File: config.mk
export PLATFORM = ihp-sg13g2
export DESIGN_NAME = load_use_hazard_unit
export DESIGN_NICKNAME = d
export VERILOG_FILES = /design/src/rtl/load_use_hazard_unit.sv
export SDC_FILE = /design/constraint.sdc
export NUM_CORES = 1
export LEC_CHECK = 0
export BUFFER_PORTS_ARGS = -buffer_cell sg13g2_buf_2
export CAP_MARGIN = 20
export CORE_UTILIZATION = 51
export CTS_BUF_LIST = sg13g2_buf_16
export DETAILED_ROUTE_END_ITERATION = 7
export GPL_ROUTABILITY_DRIVEN = 0
export HOLD_SLACK_MARGIN = 0.12
export PLACE_DENSITY = 0.84
export SLEW_MARGIN = 25
export SYNTH_ARGS = -nofsm -noshare
export SYNTH_HDL_FRONTEND = slang
export SYNTH_SLANG_ARGS = --single-unit
export TNS_END_PERCENT = 1
File: constraint.sdc
create_clock -name clk -period 1.6 [get_ports clk]
set_input_delay 0.08 -clock clk [delete_from_list [all_inputs] [get_ports clk]]
set_output_delay 0.08 -clock clk [all_outputs]
set_load 0.05 [all_outputs]
File: src/rtl/load_use_hazard_unit.sv
// Load-use hazard detector: freezes PC and IF/ID and bubbles ID/EX for STALL_CYCLES
// cycles when the ID instruction reads the register a load in EX is writing.
module load_use_hazard_unit #(
  parameter int                      REG_ADDR_W   = 3,
  parameter int                      OPCODE_W     = 5,
  parameter logic [OPCODE_W-1:0]     LOAD_OPC_A   = 5'b10010,
  parameter logic [OPCODE_W-1:0]     LOAD_OPC_B   = 5'b10000,
  parameter int                      STALL_CYCLES = 1,
  parameter int                      CNT_W        = 16
) (
  input  logic                  clk,
  input  logic                  rst,
  input  logic                  hazard_en,
  input  logic                  ex_valid,
  input  logic [OPCODE_W-1:0]   ex_opcode,
  input  logic [REG_ADDR_W-1:0] ex_rdst,
  input  logic                  id_valid,
  input  logic                  id_uses_rsrc,
  input  logic                  id_uses_rdst,
  input  logic [REG_ADDR_W-1:0] id_rsrc,
  input  logic [REG_ADDR_W-1:0] id_rdst,
  input  logic                  flush,
  input  logic                  cnt_clear,
  output logic                  freeze_pc,
  output logic                  freeze_ifid,
  output logic                  bubble_idex,
  output logic                  stall_busy,
  output logic [CNT_W-1:0]      hazard_count
);

  typedef enum logic {IDLE, STALL} state_t;

  // The first stall cycle is spent in IDLE, so STALL covers the remaining ones.
  localparam logic [1:0] REM_INIT = (STALL_CYCLES > 1) ? 2'(STALL_CYCLES - 2) : 2'd0;
  localparam bit         USE_STALL_STATE = (STALL_CYCLES > 1);

  state_t     state, state_nxt;
  logic [1:0] rem, rem_nxt;
  logic       is_load;
  logic       reg_match;
  logic       hit;
  logic       stall;
  logic       cnt_inc;

  assign is_load   = (ex_opcode == LOAD_OPC_A) || (ex_opcode == LOAD_OPC_B);
  assign reg_match = (id_uses_rsrc && (id_rsrc == ex_rdst)) ||
                     (id_uses_rdst && (id_rdst == ex_rdst));
  assign hit       = hazard_en && ex_valid && id_valid && is_load && reg_match;

  always_ff @(posedge clk or negedge rst) begin
    if (!rst) begin
      state <= IDLE;
      rem   <= 2'd0;
    end else begin
      state <= state_nxt;
      rem   <= rem_nxt;
    end
  end

  // Flush wins over everything; STALL ignores hit so a hazard is counted only once.
  always_comb begin
    state_nxt = state;
    rem_nxt   = rem;
    stall     = 1'b0;
    cnt_inc   = 1'b0;
    if (flush) begin
      state_nxt = IDLE;
      rem_nxt   = 2'd0;
    end else begin
      case (state)
        IDLE: begin
          if (hit) begin
            stall   = 1'b1;
            cnt_inc = 1'b1;
            if (USE_STALL_STATE) begin
              state_nxt = STALL;
              rem_nxt   = REM_INIT;
            end
          end
        end
        STALL: begin
          stall = 1'b1;
          if (rem == 2'd0) begin
            state_nxt = IDLE;
          end else begin
            rem_nxt = rem - 2'd1;
          end
        end
        default: begin
          state_nxt = IDLE;
          rem_nxt   = 2'd0;
        end
      endcase
    end
  end

  // Gate with reset so a live hit cannot freeze the pipe while reset is held.
  assign freeze_pc   = stall && rst;
  assign freeze_ifid = stall && rst;
  assign bubble_idex = stall && rst;
  assign stall_busy  = (state == STALL);

  always_ff @(posedge clk or negedge rst) begin
    if (!rst) begin
      hazard_count <= '0;
    end else if (cnt_clear) begin
      hazard_count <= '0;
    end else if (cnt_inc && (hazard_count != {CNT_W{1'b1}})) begin
      hazard_count <= hazard_count + CNT_W'(1);
    end
  end

endmodule

==> impl_metrics.sql <==
INSERT INTO impl_metrics (metric_group, metric, value, unit) VALUES
('floorplan', 'floorplan.initialDensity', '55.0', '%'),
('worst_setup_path', 'critical_path.startpoint_type', 'primary input', ''),
('worst_setup_path', 'crit_type', 'primary input to register', ''),
('logic_synthesis', 'synth.yosys.warnings', '1', ''),
('floorplan', 'core_area', '3860', 'um2'),
('logic_synthesis', 'synthesis.nets', '159', ''),
('timing', 'timing.fmax', '0.751', 'GHz'),
('power_and_ir_drop', 'netSwitchingPower', '0.181', 'mW'),
('clock_tree', 'cts_tree', 'built', ''),
('logic_synthesis', 'synth_cell_type_count', '24', ''),
('route', 'detail-route-antenna-nets', '0', ''),
('placement', 'placed_wire_length_estimate', '3480', 'um'),
('floorplan', 'core.rowCount', '16', ''),
('logic_synthesis', 'number_of_cells_produced_by_synthesis', '136', ''),
('worst_setup_path', 'ff2ff_setup_slack', '270', 'ps'),
('power_and_ir_drop', 'pwr_density_cell', '475', 'nW/um2'),
('logic_synthesis', 'post_synth_mux_area_share', '6.84', '%'),
('route', 'route.vias.total', '1149', ''),
('finish', 'layout.cells.most_common_list', 'sg13g2_buf_2 (41), sg13g2_dfrbpq_1 (19), sg13g2_nor2_1 (12)', ''),
('logic_synthesis', 'area_share_of_xor_xnor_cells_in_the_synthesized_design', '4.10', '%'),
('worst_setup_path', 'max_stage_delay', '370', 'ps'),
('power_and_ir_drop', 'worst_ir_drop_vdd', '2080', 'uV'),
('power_and_ir_drop', 'clock_network_power_share', '46.7', '%'),
('logic_synthesis', 'yosys.area_share.simple', '32.4', '%'),
('floorplan', 'die_footprint', '9900', 'um2'),
('worst_hold_path', 'min_path_type', 'primary input to asynchronous set/reset pin', ''),
('timing', 'hold_viol_final', '0', ''),
('placement', 'portBuffers', '41', ''),
('timing', 'setup-violations-final', '0', ''),
('power_and_ir_drop', 'power_leakage', '91.9', 'nW'),
('timing', 'final-max-slew-violation-count', '0', ''),
('clock_tree', 'cts-root-buf', 'sg13g2_buf_16', ''),
('clock_tree', 'worstSkewPairLatency', '130', 'ps'),
('job', 'maxCapViolations', '0', ''),
('clock_tree', 'resized_gates_after_cts', '0', ''),
('timing', 'period_share', '83.2', '%'),
('finish', 'finalNetCount', '209', ''),
('logic_synthesis', 'synth_seq_area_share', '43.8', '%'),
('global_route', 'grt_overflow_total', '0', ''),
('worst_setup_path', 'critical_path_required', '1620', 'ps'),
('worst_setup_path', 'worstReg2RegEnd', 'hazard_count[13]', ''),
('global_route', 'antenna_violations_before_repair', '0', ''),
('timing', 'min_period', '1330', 'ps'),
('worst_setup_path', 'critical_path_arrival', '1350', 'ps'),
('finish', 'layout.cells.most_common', 'sg13g2_buf_2', ''),
('timing', 'worst-slew-pin-transition', '238', 'ps'),
('worst_setup_path', 'cpMostUsedCell', 'sg13g2_nor3_2', ''),
('logic_synthesis', 'synth-seq-cells', '19', ''),
('clock_tree', 'htreeDepth', '2', ''),
('worst_setup_path', 'critical_path.startpoint', 'flush', ''),
('route', 'drt_pre_antenna_iters', '4', ''),
('logic_synthesis', 'largest_family_of_logic_cells_by_synthesized_area', 'simple AND/OR/NAND/NOR gates', ''),
('worst_setup_path', 'setup.worst_path.end_class', 'register', ''),
('power_and_ir_drop', 'comb_power_share', '4.0', '%'),
('floorplan', 'floorplan.die.width', '99.5', 'um'),
('run_status', 'outcome', 'completed', ''),
('worst_setup_path', 'timing.critical_path.slowest_stage_cell', 'sg13g2_dlygate4sd3_1', ''),
('route', 'number_of_design_rule_violations_left_by_the_first_detailed_router_iteration', '73', ''),
('clock_tree', 'total_cts_buffers', '5', ''),
('finish', 'area_growth_syn_to_layout', '29.5', '%'),
('finish', 'drive_gt1_share', '26.5', '%'),
('global_route', 'grt_max_degree', '9', ''),
('floorplan', 'boundaryPins', '43', ''),
('logic_synthesis', 'syn-cell-area', '2120', 'um2'),
('floorplan', 'n_tap_cell', '0', ''),
('route', 'detail_route.vias_per_cell', '6.21', ''),
('timing', 'pins_over_their_fanout_limit', '0', ''),
('timing', 'skew', '1.82', 'ps'),
('power_and_ir_drop', 'switching_share', '13.8', '%'),
('clock_tree', 'cts_hold_buf', '1', ''),
('logic_synthesis', 'synth_compound_area_share', '8.97', '%');
[how the worst max path moves through the flow]
stage	slack, ps	depth (start not counted)	to
finish	270	6	hazard_count[13]
global route	140	5	hazard_count[13]
CTS	270	5	hazard_count[13]
detailed placement	280	5	hazard_count[13]
global placement	320	5	hazard_count[13]
floorplan	220	6	freeze_ifid
[per-layer routing]
metal	wire length (um)	global-route usage, %	part of all wire, %	vias up
Metal1	-	-	-	601
Metal2	2300	18.0	52	514
Metal3	1980	10.7	45	34
Metal4	118	0	2.7	0
Metal5	0	0	0	-
[stage by stage]
stage / instances / worst slack (ps) / cell area, um2 / hold slack [ps]
6_report: 185 / 269 / 2750 / 164
5_1_grt: 185 / 143 / 2750 / 159
4_1_cts: 185 / 274 / 2750 / 156
3_5_place_dp: 178 / 280 / 2500 / 251
3_3_place_gp: 178 / 318 / 2500 / 246
2_1_floorplan: 136 / 219 / 2120 / 136
[state kept, by name, summed over array words and instances, names as in the netlist]
register	count
hazard_count	16
rem	2
stall_busy	1
[Yosys cell counts]
| cell | instances | area share, % |
|---|---|---|
| sg13g2_dfrbpq_1 | 19 | 44 |
| sg13g2_nor2_1 | 12 | 4.1 |
| sg13g2_nor2b_1 | 11 | 4.7 |
| sg13g2_a21oi_1 | 10 | 4.3 |
| sg13g2_nand4_1 | 9 | 4.6 |
| sg13g2_inv_1 | 8 | 2.1 |
| sg13g2_mux2_1 | 8 | 6.8 |
| sg13g2_o21ai_1 | 8 | 3.4 |
| sg13g2_nand3_1 | 7 | 3.0 |
| sg13g2_and4_1 | 6 | 4.1 |
| sg13g2_nand2_1 | 6 | 2.1 |
| sg13g2_nor3_1 | 6 | 2.6 |
| sg13g2_xnor2_1 | 6 | 4.1 |
| sg13g2_buf_1 | 4 | 1.4 |
| sg13g2_and2_1 | 3 | 1.3 |
| sg13g2_nand3b_1 | 2 | 1.2 |
| sg13g2_nor3_2 | 2 | 1.5 |
| sg13g2_nor4_1 | 2 | 1.0 |
| sg13g2_or3_1 | 2 | 1.2 |
| sg13g2_a21o_1 | 1 | 0.60 |
| sg13g2_a21oi_2 | 1 | 0.68 |
| sg13g2_and3_1 | 1 | 0.60 |
| sg13g2_buf_2 | 1 | 0.43 |
| sg13g2_nand2b_1 | 1 | 0.43 |
[layout make-up]
type / instances / area, um2
Clock inverter: 1 / 5.44
Sequential cell: 19 / 931
Fill cell: 163 / 1110
Clock buffer: 5 / 227
Multi-Input combinational cell: 104 / 1110
Inverter: 8 / 43.5
Timing Repair Buffer: 48 / 432
[critical path, delay by kind of cell]
family                 cells  cell delay (ps)
muxes                      1              180
and+or+nand+nor            3              610
buffers and inverters      2              480
[cell families (layout without fill, tap and decap cells)]
| family | after synthesis | count (layout) |
|---|---|---|
| AO/OA/AOI/OAI | 20 | 20 |
| XOR/XNOR | 6 | 6 |
| buffers and inverters | 13 | 62 |
| flip-flops | 19 | 19 |
| multiplexers | 8 | 8 |
| AND/OR/NAND/NOR | 70 | 70 |
[power groups by stage]
stage / registers, mW / logic [mW] / clock network, mW
after floorplan: 0.649 / 0.0187 / 0
after global placement: 0.648 / 0.0472 / 0
after detailed placement: 0.648 / 0.0501 / 0
after CTS: 0.644 / 0.0518 / 0.617
after global routing: 0.644 / 0.0578 / 0.639
final: 0.644 / 0.0522 / 0.610
No activity file was read; power rests on OpenSTA's default activity.
